[config.mk]
export PLATFORM = asap7
export DESIGN_NAME = dmem_port_arbiter_flat
export DESIGN_NICKNAME = d
export VERILOG_FILES = /design/src/rtl/dmem_port_arbiter_pkg.sv /design/src/rtl/dmem_port_arbiter_if.sv /design/src/rtl/dmem_port_arbiter_resp_tag_pipe.sv /design/src/rtl/dmem_port_arbiter.sv /design/src/flat_wrapper.sv
export SDC_FILE = /design/constraint.sdc
export NUM_CORES = 1
export LEC_CHECK = 0
export BUFFER_PORTS_ARGS = -buffer_cell BUFx2_ASAP7_75t_R
export CAP_MARGIN = 20
export CORE_MARGIN = 3
export CORE_UTILIZATION = 32
export CORNER = BC
export DETAILED_ROUTE_END_ITERATION = 10
export GPL_TIMING_DRIVEN = 0
export PLACE_DENSITY = 0.85
export SLEW_MARGIN = 30
export SYNTH_ARGS = -nofsm -noshare
export SYNTH_HDL_FRONTEND = slang
export SYNTH_SLANG_ARGS = --single-unit
[constraint.sdc]
# times in ps, capacitances in fF
create_clock -name clk -period 220 [get_ports clk]
set_input_delay 22 -clock clk [delete_from_list [all_inputs] [get_ports clk]]
set_output_delay 22 -clock clk [all_outputs]
set_load 1 [all_outputs]
[src/rtl/dmem_port_arbiter_pkg.sv]
// -----------------------------------------------------------------------------
// dmem_port_arbiter_pkg
// Shared types and default constants for the data-memory port arbiter:
//   owner_t     - which requester a memory access belongs to
//   resp_tag_t  - {valid, owner} tag carried alongside an in-flight read
//   DEF_*       - default parameter values for the arbiter and its interface
// -----------------------------------------------------------------------------
package dmem_port_arbiter_pkg;

   typedef enum logic {
      OWN_CPU = 1'b0,
      OWN_DMA = 1'b1
   } owner_t;

   typedef struct packed {
      logic   valid;
      owner_t owner;
   } resp_tag_t;

   localparam int DEF_ADDR_W   = 32;
   localparam int DEF_DATA_W   = 32;
   localparam int DEF_MAX_WAIT = 8;
   localparam int DEF_MEM_LAT  = 2;

endpackage

[src/rtl/dmem_port_arbiter_if.sv]
// -----------------------------------------------------------------------------
// dmem_port_arbiter_if
// Bundles the three buses that meet at the arbiter:
//   cpu_*  - execute-stage data port (request in, stall/read data out)
//   dma_*  - DMA/debug master valid/ready request and read data
//   mem_*  - single-ported data RAM
// Modports:
//   slave  - the arbiter itself
//   master - the environment (pipeline, DMA master and RAM together)
// -----------------------------------------------------------------------------
interface dmem_port_arbiter_if #(
   parameter int ADDR_W = 32,
   parameter int DATA_W = 32
);
   localparam int BE_W = DATA_W / 8;

   logic              cpu_re;
   logic [BE_W-1:0]   cpu_we;
   logic [ADDR_W-1:0] cpu_addr;
   logic [DATA_W-1:0] cpu_wdata;
   logic              cpu_stall;
   logic              cpu_rvalid;
   logic [DATA_W-1:0] cpu_rdata;

   logic              dma_valid;
   logic              dma_ready;
   logic [BE_W-1:0]   dma_we;
   logic [ADDR_W-1:0] dma_addr;
   logic [DATA_W-1:0] dma_wdata;
   logic              dma_rvalid;
   logic [DATA_W-1:0] dma_rdata;

   logic [ADDR_W-1:0] mem_addr;
   logic              mem_re;
   logic [BE_W-1:0]   mem_we;
   logic [DATA_W-1:0] mem_wdata;
   logic [DATA_W-1:0] mem_rdata;

   modport slave (
      input  cpu_re, cpu_we, cpu_addr, cpu_wdata,
      input  dma_valid, dma_we, dma_addr, dma_wdata,
      input  mem_rdata,
      output cpu_stall, cpu_rvalid, cpu_rdata,
      output dma_ready, dma_rvalid, dma_rdata,
      output mem_addr, mem_re, mem_we, mem_wdata
   );

   modport master (
      output cpu_re, cpu_we, cpu_addr, cpu_wdata,
      output dma_valid, dma_we, dma_addr, dma_wdata,
      output mem_rdata,
      input  cpu_stall, cpu_rvalid, cpu_rdata,
      input  dma_ready, dma_rvalid, dma_rdata,
      input  mem_addr, mem_re, mem_we, mem_wdata
   );

endinterface

[src/rtl/dmem_port_arbiter_resp_tag_pipe.sv]
// -----------------------------------------------------------------------------
// dmem_port_arbiter_resp_tag_pipe
// MEM_LAT-deep shift register of response tags, aligned with the RAM read
// latency so the last stage names the owner of the data on mem_rdata.
// Ports:
//   clk, rst  - clock, synchronous active-high clear (invalidates all stages)
//   clk_en    - stages advance only when high, otherwise hold
//   tag_in    - tag of the access granted this cycle
//   tag_out   - tag whose read data is on mem_rdata this cycle
// -----------------------------------------------------------------------------
module dmem_port_arbiter_resp_tag_pipe
   import dmem_port_arbiter_pkg::*;
#(
   parameter int MEM_LAT = DEF_MEM_LAT
) (
   input  logic      clk,
   input  logic      rst,
   input  logic      clk_en,
   input  resp_tag_t tag_in,
   output resp_tag_t tag_out
);

   resp_tag_t [MEM_LAT-1:0] stage_r;

   // Tag shift register: one stage per enabled cycle, cleared by reset
   always_ff @(posedge clk) begin
      if (rst) begin
         for (int i = 0; i < MEM_LAT; i++) begin
            stage_r[i] <= '{valid: 1'b0, owner: OWN_CPU};
         end
      end else if (clk_en) begin
         stage_r[0] <= tag_in;
         for (int i = 1; i < MEM_LAT; i++) begin
            stage_r[i] <= stage_r[i-1];
         end
      end
   end

   assign tag_out = stage_r[MEM_LAT-1];

endmodule

[src/rtl/dmem_port_arbiter.sv]
// -----------------------------------------------------------------------------
// dmem_port_arbiter
// Shares the single-ported data RAM between the execute-stage data port and a
// DMA/debug master. The pipeline has priority; a saturating starvation counter
// forces a pending DMA request through once it has been refused MAX_WAIT
// cycles. Read responses are tagged and routed back after MEM_LAT cycles.
// Ports:
//   clk     - clock
//   rst     - synchronous active-high reset
//   clk_en  - global clock enable; all state frozen and no grants when low
//   bus     - dmem_port_arbiter_if.slave (cpu_*, dma_*, mem_* buses)
// -----------------------------------------------------------------------------
module dmem_port_arbiter
   import dmem_port_arbiter_pkg::*;
#(
   parameter int ADDR_W   = DEF_ADDR_W,
   parameter int DATA_W   = DEF_DATA_W,
   parameter int MAX_WAIT = DEF_MAX_WAIT,
   parameter int MEM_LAT  = DEF_MEM_LAT
) (
   input logic                clk,
   input logic                rst,
   input logic                clk_en,
   dmem_port_arbiter_if.slave bus
);

   localparam int BE_W  = DATA_W / 8;
   localparam int CNT_W = (MAX_WAIT < 1) ? 1 : $clog2(MAX_WAIT + 1);
   localparam logic [CNT_W-1:0] MAX_WAIT_C = CNT_W'(MAX_WAIT);

   logic              active_s;
   logic              cpu_req_s;
   logic              dma_read_s;
   logic              dma_grant_s;
   logic              cpu_grant_s;
   logic              granted_read_s;
   logic [ADDR_W-1:0] mem_addr_s;
   logic              mem_re_s;
   logic [BE_W-1:0]   mem_we_s;
   logic [DATA_W-1:0] mem_wdata_s;
   logic              cpu_stall_s;
   logic              cpu_rvalid_s;
   logic              dma_rvalid_s;
   logic [CNT_W-1:0]  wait_cnt_r;
   resp_tag_t         tag_in_s;
   resp_tag_t         tag_out_s;

   // Grant decision and memory-port mux; nothing is granted in reset or while frozen
   always_comb begin
      active_s       = clk_en & ~rst;
      cpu_req_s      = bus.cpu_re | (|bus.cpu_we);
      dma_read_s     = (bus.dma_we == {BE_W{1'b0}});
      dma_grant_s    = 1'b0;
      cpu_grant_s    = 1'b0;
      mem_addr_s     = bus.cpu_addr;
      mem_re_s       = 1'b0;
      mem_we_s       = {BE_W{1'b0}};
      mem_wdata_s    = bus.cpu_wdata;
      granted_read_s = 1'b0;

      // DMA wins when the pipeline is idle or the DMA has waited its limit
      if (active_s && bus.dma_valid && (!cpu_req_s || (wait_cnt_r == MAX_WAIT_C))) begin
         dma_grant_s = 1'b1;
      end else if (active_s && cpu_req_s) begin
         cpu_grant_s = 1'b1;
      end else begin
         dma_grant_s = 1'b0;
         cpu_grant_s = 1'b0;
      end

      if (dma_grant_s) begin
         mem_addr_s     = bus.dma_addr;
         mem_re_s       = dma_read_s;
         mem_we_s       = bus.dma_we;
         mem_wdata_s    = bus.dma_wdata;
         granted_read_s = dma_read_s;
      end else if (cpu_grant_s) begin
         mem_addr_s     = bus.cpu_addr;
         mem_re_s       = bus.cpu_re;
         mem_we_s       = bus.cpu_we;
         mem_wdata_s    = bus.cpu_wdata;
         granted_read_s = bus.cpu_re;
      end else begin
         mem_re_s       = 1'b0;
         mem_we_s       = {BE_W{1'b0}};
         granted_read_s = 1'b0;
      end

      cpu_stall_s    = active_s & cpu_req_s & ~cpu_grant_s;
      tag_in_s.valid = granted_read_s;
      tag_in_s.owner = dma_grant_s ? OWN_DMA : OWN_CPU;
   end

   // Starvation counter: counts consecutive refused DMA cycles, saturating at MAX_WAIT
   always_ff @(posedge clk) begin
      if (rst) begin
         wait_cnt_r <= {CNT_W{1'b0}};
      end else if (clk_en) begin
         if (bus.dma_valid && !dma_grant_s) begin
            if (wait_cnt_r != MAX_WAIT_C) begin
               wait_cnt_r <= wait_cnt_r + CNT_W'(1);
            end
         end else begin
            wait_cnt_r <= {CNT_W{1'b0}};
         end
      end
   end

   dmem_port_arbiter_resp_tag_pipe #(
      .MEM_LAT (MEM_LAT)
   ) u_resp_tag_pipe (
      .clk     (clk),
      .rst     (rst),
      .clk_en  (clk_en),
      .tag_in  (tag_in_s),
      .tag_out (tag_out_s)
   );

   // Response routing; while frozen the held last-stage tag stays visible
   always_comb begin
      cpu_rvalid_s = ~rst & tag_out_s.valid & (tag_out_s.owner == OWN_CPU);
      dma_rvalid_s = ~rst & tag_out_s.valid & (tag_out_s.owner == OWN_DMA);
   end

   assign bus.mem_addr   = mem_addr_s;
   assign bus.mem_re     = mem_re_s;
   assign bus.mem_we     = mem_we_s;
   assign bus.mem_wdata  = mem_wdata_s;
   assign bus.dma_ready  = dma_grant_s;
   assign bus.cpu_stall  = cpu_stall_s;
   assign bus.cpu_rvalid = cpu_rvalid_s;
   assign bus.dma_rvalid = dma_rvalid_s;
   assign bus.cpu_rdata  = bus.mem_rdata;
   assign bus.dma_rdata  = bus.mem_rdata;

endmodule
[src/flat_wrapper.sv]
// flat-port wrapper written by rule: the top's interface ports become plain ports
module dmem_port_arbiter_flat import dmem_port_arbiter_pkg::*;
#(
   parameter int ADDR_W   = DEF_ADDR_W,
   parameter int DATA_W   = DEF_DATA_W,
   parameter int MAX_WAIT = DEF_MAX_WAIT,
   parameter int MEM_LAT  = DEF_MEM_LAT
)
  (clk, rst, clk_en, bus_cpu_re, bus_cpu_we, bus_cpu_addr, bus_cpu_wdata, bus_dma_valid, bus_dma_we, bus_dma_addr, bus_dma_wdata, bus_mem_rdata, bus_cpu_stall, bus_cpu_rvalid, bus_cpu_rdata, bus_dma_ready, bus_dma_rvalid, bus_dma_rdata, bus_mem_addr, bus_mem_re, bus_mem_we, bus_mem_wdata);
  dmem_port_arbiter_if #(.ADDR_W(ADDR_W), .DATA_W(DATA_W)) bus_i ();
  input logic clk;
  input logic rst;
  input logic clk_en;
  input wire logic [$bits(bus_i.cpu_re)-1:0] bus_cpu_re;
  input wire logic [$bits(bus_i.cpu_we)-1:0] bus_cpu_we;
  input wire logic [$bits(bus_i.cpu_addr)-1:0] bus_cpu_addr;
  input wire logic [$bits(bus_i.cpu_wdata)-1:0] bus_cpu_wdata;
  input wire logic [$bits(bus_i.dma_valid)-1:0] bus_dma_valid;
  input wire logic [$bits(bus_i.dma_we)-1:0] bus_dma_we;
  input wire logic [$bits(bus_i.dma_addr)-1:0] bus_dma_addr;
  input wire logic [$bits(bus_i.dma_wdata)-1:0] bus_dma_wdata;
  input wire logic [$bits(bus_i.mem_rdata)-1:0] bus_mem_rdata;
  output wire logic [$bits(bus_i.cpu_stall)-1:0] bus_cpu_stall;
  output wire logic [$bits(bus_i.cpu_rvalid)-1:0] bus_cpu_rvalid;
  output wire logic [$bits(bus_i.cpu_rdata)-1:0] bus_cpu_rdata;
  output wire logic [$bits(bus_i.dma_ready)-1:0] bus_dma_ready;
  output wire logic [$bits(bus_i.dma_rvalid)-1:0] bus_dma_rvalid;
  output wire logic [$bits(bus_i.dma_rdata)-1:0] bus_dma_rdata;
  output wire logic [$bits(bus_i.mem_addr)-1:0] bus_mem_addr;
  output wire logic [$bits(bus_i.mem_re)-1:0] bus_mem_re;
  output wire logic [$bits(bus_i.mem_we)-1:0] bus_mem_we;
  output wire logic [$bits(bus_i.mem_wdata)-1:0] bus_mem_wdata;
  assign bus_i.cpu_re = bus_cpu_re;
  assign bus_i.cpu_we = bus_cpu_we;
  assign bus_i.cpu_addr = bus_cpu_addr;
  assign bus_i.cpu_wdata = bus_cpu_wdata;
  assign bus_i.dma_valid = bus_dma_valid;
  assign bus_i.dma_we = bus_dma_we;
  assign bus_i.dma_addr = bus_dma_addr;
  assign bus_i.dma_wdata = bus_dma_wdata;
  assign bus_i.mem_rdata = bus_mem_rdata;
  assign bus_cpu_stall = bus_i.cpu_stall;
  assign bus_cpu_rvalid = bus_i.cpu_rvalid;
  assign bus_cpu_rdata = bus_i.cpu_rdata;
  assign bus_dma_ready = bus_i.dma_ready;
  assign bus_dma_rvalid = bus_i.dma_rvalid;
  assign bus_dma_rdata = bus_i.dma_rdata;
  assign bus_mem_addr = bus_i.mem_addr;
  assign bus_mem_re = bus_i.mem_re;
  assign bus_mem_we = bus_i.mem_we;
  assign bus_mem_wdata = bus_i.mem_wdata;
  dmem_port_arbiter #(.ADDR_W(ADDR_W), .DATA_W(DATA_W), .MAX_WAIT(MAX_WAIT), .MEM_LAT(MEM_LAT)) u_core (.clk(clk), .rst(rst), .clk_en(clk_en), .bus(bus_i));
endmodule
# Yosys cells after proc, flatten, opt, wreduce, memory -nomap -nowiden
# Index checks and enable logic that the tools add are counted.
[word_totals]
reg_bits = 8
latchBits = 0
mem_bits_rw = 0
rom_bits = 0
inputBits = 173
output_inout_bits = 137
wordCells = 41
n_memories = 0
[op_classes]
n_addsub = 1
n_mul = 0
div_mod_pow = 0
n_lt_le_gt_ge = 0
eq_ne = 3
shift = 0
n_mux = 12
bitwise_logic = 10
reduce_logical = 10
[ops]
columns = ["cell", "n"]
rows = [
  ["$mux W32", 2],
  ["$mux W4", 4],
  ["$and A1 B1 Y1", 6],
  ["$mux W1", 6],
  ["$add A4 B1 Y4 const B", 1],
  ["$eq A4 B4 Y1 const B", 1],
  ["$logic_and A1 B1 Y1", 4],
  ["$logic_not A4 Y1", 1],
  ["$ne A4 B4 Y1 const B", 1],
  ["$reduce_or A4 Y1", 1],
  ["$not A1 Y1", 3],
  ["$logic_not A1 Y1", 2],
  ["$ne A2 B2 Y1 const B", 1],
  ["$reduce_and A2 Y1", 1],
  ["$logic_or A1 B1 Y1", 1],
  ["$or A1 B1 Y1", 1],
]

# Longest topological paths before layout
# Gate-level depths: netlist of run 1.
[depth]
word_depth = 10
mapped_depth = 7

# Cells and area by module
# Synthesis of run 1 repeated with hierarchy kept, for this count alone.
[unflattened]
hier_cells = 281
area_unflattened_um2 = 25.923
[by_module_without_submodules]
columns = ["mod", "n_inst", "cells_each", "area_each_um2", "seq_area_each_um2"]
rows = [
  ["dmem_port_arbiter", 1, 261, 23.372, 1.166],
  ["dmem_port_arbiter_resp_tag_pipe", 1, 20, 2.552, 1.166],
]

# Least setup slack after synthesis of run 1
# OpenSTA, ideal clock, no wires.
[synth_path]
path_kind = "flip-flop to output port"
startpoint = "register u_core.wait_cnt_r[0]"
endpoint = "output bus_mem_addr[0]"
arrival_time_ps = 189.1
required_time_ps = 198.0
setup_slack_ps = 8.9
stages_incl_launch_ff = 8
path_buffers = 1
cell_sequence = "DFFHQNx1 > INVx1 > OR5x1 > AO21x2 > INVx5 > BUFx6f > AND2x2 > AO21x2"
[synth_via]
elab_chain_len = 5
[synth_rtl]
columns = ["item", "line", "source"]
rows = [
  ["start: declaration", "dmem_port_arbiter.sv:44", "logic [CNT_W-1:0] wait_cnt_r;"],
  ["start signal: assignment", "dmem_port_arbiter.sv:97", "wait_cnt_r <= {CNT_W{1'b0}};"],
  ["start signal: assignment", "dmem_port_arbiter.sv:101", "wait_cnt_r <= wait_cnt_r + CNT_W'(1);"],
  ["start signal: assignment", "dmem_port_arbiter.sv:104", "wait_cnt_r <= {CNT_W{1'b0}};"],
  ["$eq A4 B4 Y1", "dmem_port_arbiter.sv:62", "if (active_s && bus.dma_valid && (!cpu_req_s || (wait_cnt_r == MAX_WAIT_C))) begin"],
  ["$logic_or A1 B1 Y1", "dmem_port_arbiter.sv:62", ""],
  ["$logic_and A1 B1 Y1", "dmem_port_arbiter.sv:62", ""],
  ["$mux W1", "dmem_port_arbiter.sv:62", ""],
  ["$mux W32", "dmem_port_arbiter.sv:71", "if (dma_grant_s) begin"],
  ["end: declaration", "flat_wrapper.sv:29", "output wire logic [$bits(bus_i.mem_addr)-1:0] bus_mem_addr;"],
]
# Every way passes these cells.

# Final worst setup path of run 1
[layout_path]
startpoint = "register u_core.wait_cnt_r[2]"
endpoint = "output bus_mem_we[3]"
[layout_via]
elab_chain_len = 6
elab_cells_between_ends = 7
cone_classes = "1 x eq/ne; 4 x mux; 2 x reduce/logical"
[layout_rtl]
columns = ["item", "line", "source"]
rows = [
  ["$eq A4 B4 Y1 *", "dmem_port_arbiter.sv:62", ""],
  ["$logic_or A1 B1 Y1 *", "dmem_port_arbiter.sv:62", ""],
  ["$logic_and A1 B1 Y1 *", "dmem_port_arbiter.sv:62", ""],
  ["$mux W1", "dmem_port_arbiter.sv:62", ""],
  ["$mux W4", "dmem_port_arbiter.sv:77", "end else if (cpu_grant_s) begin"],
  ["$mux W4 *", "dmem_port_arbiter.sv:71", ""],
  ["end: declaration", "flat_wrapper.sv:31", "output wire logic [$bits(bus_i.mem_we)-1:0] bus_mem_we;"],
]
# Mark *: on every way between the ends. The rest lies on a longest branch, timed or not.

==> results of run 1 <==
-- cells by family after synthesis --
| family | Yosys count | synth area share |
|---|---|---|
| buffers and inverters | 92 | 0.278 |
| AND/OR/NAND/NOR | 91 | 0.311 |
| AO/OA/AOI/OAI | 81 | 0.322 |
| flip-flops | 8 | 0.0890 |
-- per-stage QoR --
stage	hold WS, ps	power, mW	area (µm²)	setup TNS (ps)
after global routing	2.18	0.318	51.1	-1720
after floorplan	16.7	0.136	26.2	0
after detailed placement	33.8	0.260	48.3	-1344
after CTS	3.40	0.309	51.0	-1260
after global placement	33.5	0.258	48.3	-1118
final	3.61	0.306	51.1	-1335
-- sequential cells by signal (all words and copies together), names as in the netlist --
| signal | flops |
|---|---|
| u_core.u_resp_tag_pipe.tag_out | 2 |
| u_core.u_resp_tag_pipe.stage_r | 2 |
| u_core.wait_cnt_r | 4 |
-- worst max-delay path by stage --
| stage | start | end | slack, ps | cells past startpoint |
|---|---|---|---|---|
| detailed placement | u_core.wait_cnt_r[0]$_SDFFE_PP0P_ | bus_mem_wdata[9] | -22 | 8 |
| finish | u_core.wait_cnt_r[2]$_SDFFE_PP0P_ | bus_mem_we[3] | -22 | 8 |
| CTS | u_core.wait_cnt_r[2]$_SDFFE_PP0P_ | bus_mem_we[3] | -21 | 8 |
| global route | u_core.wait_cnt_r[0]$_SDFFE_PP0P_ | bus_mem_we[1] | -28 | 8 |
| global placement | u_core.wait_cnt_r[0]$_SDFFE_PP0P_ | bus_mem_wdata[9] | -18 | 8 |
| floorplan | u_core.wait_cnt_r[0]$_SDFFE_PP0P_ | bus_mem_addr[0] | 9 | 7 |
-- metal layers --
| layer | global-route usage | vias to the layer above | part of all wire |
|---|---|---|---|
| M7 | 0 | - | 0 |
| M6 | 0 | 0 | 0 |
| M5 | 0.0909 | 0 | 0.18 |
| M4 | 0.0943 | 195 | 0.21 |
| M3 | 0.161 | 400 | 0.36 |
| M2 | 0.130 | 1593 | 0.24 |
| M1 | - | 1429 | - |
-- critical path: cells and delay by family, from the launching register on --
| kind | cells | cell delay [ps] |
|---|---|---|
| DFF | 1 | 41 |
| buffers and inverters | 5 | 65 |
| and+or+nand+nor | 1 | 35 |
| AOI/OAI and AO/OA | 2 | 48 |
-- repair_timing --
item / 4_1_cts / 5_1_grt
endpoints found under the setup margin: 70 / 70
endpoints found under the hold margin: 0 / 0
gates cloned: 3 / 0
gates resized for setup: 84 / 0
setup buffers: 8 / 2
pin swaps: 9 / 1
-- final cells by class --
type	instances	area share
Buffer	80	0.133
Inverter	12	0.0123
Clock buffer	3	0.00428
Timing Repair Buffer	289	0.434
Timing Repair inverter	1	0.00143
Sequential cell	8	0.0459
Multi-Input combinational cell	172	0.332
Tap cell	64	0.0365
-- layout by cell type, fill, tap and decap left out, drive strengths merged, types with 2 or more instances in the layout --
master,count
AND2,67
AND3,6
AO21,68
AO22,4
BUF,372
DFFHQN,8
INV,13
NAND2,5
NOR2,2
OA21,3
OA211,3
OR3,3
OR5,4
-- power groups by stage --
stage                     Combinational [mW]  Clock, mW  Sequential, mW
final                                  0.210     0.0380          0.0585
after detailed placement               0.200          0          0.0603
after global placement                 0.198          0          0.0603
after global routing                   0.220     0.0401          0.0586
after CTS                              0.213     0.0378          0.0585
after floorplan                       0.0760          0          0.0601
==> results.json, run 1 <==
{
  "status": "complete, but fails checks",
  "violations": "negative setup slack",
  "grt_pass1_wl_um": 2530,
  "cts.htree.levels": 1,
  "wl_m3_um": 690,
  "grt_overflow_total": 0,
  "holdPathStages": 2,
  "place_inst": 613,
  "cts_tree": "done",
  "fin_skew_ps": 1.56,
  "die_area_um2": 226,
  "hp-start": "rst",
  "internal-power_mw": 0.218,
  "syn_to_final_growth_pct": 95.2,
  "rr_endpoint": "u_core.u_resp_tag_pipe.stage_r[0]$_SDFFE_PP0P_",
  "gp_congestion": 0.574,
  "swShare": 0.288,
  "rr_worst_depth": 8,
  "utilization": 0.656,
  "required_ps": 198,
  "multi_input_area_um2": 17.0,
  "grt_start_max_net_pins": 11,
  "synth_warnings": 1,
  "synth_nets": 445,
  "fin_ws_ps": -22.3,
  "slew_headroom": 0.880,
  "sequentialPowerShare": 0.191,
  "p_per_area_nw_per_um2": 5990,
  "chipHeight_um": 15.0,
  "grt_pass1_vias": 3645,
  "gr-usage-all-layers": 0.0944,
  "seq_area_frac_synth": 0.0890,
  "clock_latency_ps": 28,
  "vdd_ir_drop_max_mv": 1.45,
  "synth_flop_cell": "DFFHQNx1",
  "final_cells": 629,
  "initialDrtViolationCount": 81,
  "arrival_ps": 220,
  "hpwl_um": 1760,
  "synth_cell_type_count": 25,
  "reg2reg_from": "u_core.wait_cnt_r[0]$_SDFFE_PP0P_",
  "rows": 32,
  "netSwitchingPower_mw": 0.0881,
  "pin_count": 310,
  "finalSetupViolations": 70,
  "core_um2": 77.9,
  "cts_hold_buf": 0,
  "fillers": 473,
  "slowest_stage": "DFFHQNx1",
  "maxSlewViolCount": 0,
  "crit_chain": "INVx2, OR5x1, AO21x2, INVx3, BUFx12f, BUFx6f, AO22x2, BUFx3",
  "wl_m2_um": 459,
  "clk_pin_slew_ps": 12,
  "synth_top_cell_by_area": "AO21x2",
  "clock_power_share": 0.124,
  "worstHoldEndpoint": "u_core.wait_cnt_r[1]$_SDFFE_PP0P_",
  "maxCapViolCount": 0,
  "avgRoutedWirePerCell_um": 3.01,
  "ant_nets": 0,
  "reg2reg_slack_ps": 22,
  "wl_m4_um": 403,
  "root_buffer": "BUFx2",
  "fmax_mhz": 4130,
  "worstSetupEndpointType": "primary output",
  "wirelength_um": 1890,
  "combinationalPowerShare": 0.685,
  "synthesis.area_um2": 26.2,
  "viasPerCell": 5.75,
  "hold_viol_final": 0,
  "worstMarginPinSlew_ps": 38.3,
  "syn_inst": 272,
  "ys_ff_latch": 8,
  "post-place-ws_ps": -22.3,
  "drtPass1Iterations": 4,
  "cpPeakStageDelay_ps": 41,
  "diodes": 0,
  "cts-buffers-inserted": 3,
  "vias": 3617,
  "synthTopCellsByArea": "AO21x2 25%, AND2x2 22%, BUFx2 19%",
  "clock_path_buffers": 2,
  "drive_gt1_frac": 0.919,
  "start_util": 0.336,
  "postSynthAreaPerCell_um2": 0.0963,
  "worst-path-max-fanout": 8,
  "rsz0062_at_grt": "yes",
  "die_x_um": 15.0,
  "critPathLaunchType": "flop",
  "leakage_nw": 36.2,
  "drc": 0,
  "ys_top_cells_by_count": "68 x BUFx2, 67 x AND2x2, 64 x AO21x2",
  "io_buffer_count": 277,
  "synth_most_common_cell": "BUFx2",
  "final_nets": 740,
  "hold_path_class": "in -> reg",
  "async_flop_share": 0,
  "ff_latch_area_um2": 2.35,
  "fin_crit_sh": 1.10,
  "yosys.area.top_type_share": 0.249,
  "period_minus_slack_ps": 242,
  "cts.sinks": 8,
  "crit_type": "reg -> out"
}
Note: power is estimated with default switching activity, not from simulation.
==> inputs of run 2 (changes only) <==
--- a/config.mk
+++ b/config.mk
@@ -10,6 +10,7 @@
 export CORE_MARGIN = 3
 export CORE_UTILIZATION = 32
 export CORNER = BC
+export CTS_CLUSTER_SIZE = 20
 export DETAILED_ROUTE_END_ITERATION = 10
 export GPL_TIMING_DRIVEN = 0
 export PLACE_DENSITY = 0.85
==> constraint.sdc (replaced) <==
# times in ps, capacitances in fF
create_clock -name clk -period 220 [get_ports clk]
set_input_delay 44 -clock clk [delete_from_list [all_inputs] [get_ports clk]]
set_output_delay 44 -clock clk [all_outputs]
set_load 1 [all_outputs]
==> results.json, run 2 (synthesis results as in run 1) <==
{
  "root_buffer": "BUFx2",
  "fmax_mhz": 3780,
  "vdd_ir_drop_max_mv": 1.36,
  "fin_skew_ps": 1.46,
  "cts.sinks": 8,
  "crit_type": "reg -> out",
  "clock_latency_ps": 28,
  "maxCapViolCount": 0,
  "drive_gt1_frac": 0.920,
  "rr_worst_depth": 7,
  "place_inst": 613,
  "avgRoutedWirePerCell_um": 3.14,
  "holdPathStages": 2,
  "syn_to_final_growth_pct": 92.9,
  "critPathLaunchType": "flop",
  "vias": 3688,
  "postPlaceCellArea_um2": 48.5,
  "diodes": 0,
  "rsz0062_at_grt": "yes",
  "clk_pin_slew_ps": 12,
  "ant_nets": 0,
  "core_um2": 77.9,
  "period_minus_slack_ps": 264,
  "cts_hold_buf": 0,
  "grt_overflow_total": 0,
  "wl_m2_um": 454,
  "grt_pass1_vias": 3647,
  "largest_register": "u_core.wait_cnt_r",
  "holdWs_ps": 24.7,
  "drtPass1Iterations": 3,
  "tns_ps": -2926,
  "rows": 32,
  "worstMarginPinSlew_ps": 35.0,
  "hold_viol_final": 0,
  "wirelength_um": 1960,
  "p_per_area_nw_per_um2": 6020,
  "crit_chain": "INVx2, OR5x1, AO21x2, INVx5, BUFx3, AND2x2, AO21x2, BUFx2",
  "cpPeakStageDelay_ps": 44,
  "slew_headroom": 0.891,
  "final_cell_mix": "307 x BUFx2, 64 x AO21x2, 59 x AND2x2",
  "drc": 0,
  "wl_m3_um": 708,
  "worst-path-max-fanout": 7,
  "fin_crit_sh": 1.20,
  "cts.htree.levels": 1,
  "pin_count": 310,
  "worstSetupEndpointType": "primary output",
  "die_x_um": 15.0,
  "maxSlewViolCount": 0,
  "largest_register_ffs": 4,
  "start_util": 0.336,
  "fin_ws_ps": -44.5,
  "chipHeight_um": 15.0,
  "cp_common_cell": "AO21x2",
  "slowest_stage": "DFFHQNx2",
  "gr-usage-all-layers": 0.0980,
  "hpwl_um": 1800,
  "initialDrtViolationCount": 44,
  "viasPerCell": 5.90,
  "grt_start_max_net_pins": 11,
  "mostFrequentLayoutCell": "BUFx2",
  "die_area_um2": 226,
  "clock_path_buffers": 2,
  "leakage_nw": 35.2,
  "io_buffer_count": 277,
  "final_nets": 736,
  "utilization": 0.649,
  "gp_congestion": 0.567,
  "cts-buffers-inserted": 3,
  "wl_m4_um": 473,
  "required_ps": 176,
  "fillers": 446,
  "hold_path_class": "in -> reg",
  "status": "complete, but fails checks",
  "fin_area_um2": 50.5,
  "violations": "negative setup slack",
  "cts_tree": "done",
  "arrival_ps": 220,
  "finalSetupViolations": 70,
  "final_cells": 625,
  "grt_pass1_wl_um": 2640
}
## run 2: changes by cell type in the layout (fill, tap and decap cells not counted)
cell    before  now
BUFx4f       1    2
AO22x1       1    0
AND2x2      61   59
AO22x2       3    4
BUFx6f      12   10
AND2x4       6    8
BUFx3       70   48
BUFx2      288  307
## run 2: layout make-up
class / count / area [µm²] / area share
clock buffers: 3 / 0.219 / 0.00433
repair buffers: 285 / 21.5 / 0.426
multi-input cells: 172 / 17.1 / 0.338
well taps: 64 / 1.87 / 0.0369
inverters: 12 / 0.627 / 0.0124
plain buffers: 80 / 6.77 / 0.134
flip-flops and latches: 8 / 2.35 / 0.0464
repair inverters: 1 / 0.0729 / 0.00144
## run 2: metrics by stage
| stage | worst slack (ps) | power (mW) |
|---|---|---|
| 2_1_floorplan | -10.3 | 0.137 |
| 6_report | -44.5 | 0.304 |
| 3_3_place_gp | -48.8 | 0.259 |
| 4_1_cts | -45.6 | 0.307 |
| 3_5_place_dp | -49.4 | 0.261 |
| 5_1_grt | -52.9 | 0.319 |
## run 2: worst max-delay path, delay by kind of cell, from the launching register on
kind | cells | cell delay [ps]
compound gates | 2 | 42
buf+inv | 4 | 53
flops | 1 | 44
simple gates | 2 | 50
## run 2: layer usage
| metal | share of wire | up-vias | track usage |
|---|---|---|---|
| M1 | - | 1421 | - |
| M2 | 0.23 | 1675 | 0.132 |
| M3 | 0.36 | 415 | 0.163 |
| M4 | 0.24 | 177 | 0.115 |
| M5 | 0.17 | 0 | 0.0867 |
| M6 | 0 | 0 | 0 |
| M7 | 0 | - | 0 |
## run 2: worst paths after layout
check / startpoint / to / slack [ps]
worst max-delay path: u_core.wait_cnt_r[0]$_SDFFE_PP0P_ / bus_mem_wdata[22] / -44
worst min-delay path: rst / u_core.wait_cnt_r[1]$_SDFFE_PP0P_ / 25
worst max register to register: u_core.wait_cnt_r[2]$_SDFFE_PP0P_ / u_core.wait_cnt_r[0]$_SDFFE_PP0P_ / 31
worst min register to register: u_core.u_resp_tag_pipe.stage_r[0]$_SDFFE_PP0P_ / u_core.u_resp_tag_pipe.stage_r[0]$_SDFFE_PP0P_ / 51
## run 2: power by group
part	total (mW)	leakage, nW	switching (mW)	internal, mW
logic	0.208	33.8	0.0675	0.140
registers	0.0585	1.35	0.00135	0.0572
clock network	0.0379	0.130	0.0196	0.0183
total	0.304	35.2	0.0885	0.216
## run 2: repair_timing
action | 4_1_cts | 5_1_grt
setup buffers | 6 | 0
gates resized for setup | 51 | 5
setup endpoints to repair | 71 | 71
pin swaps | 6 | 3
cloned | 3 | 0
hold endpoints to repair | 0 | 0
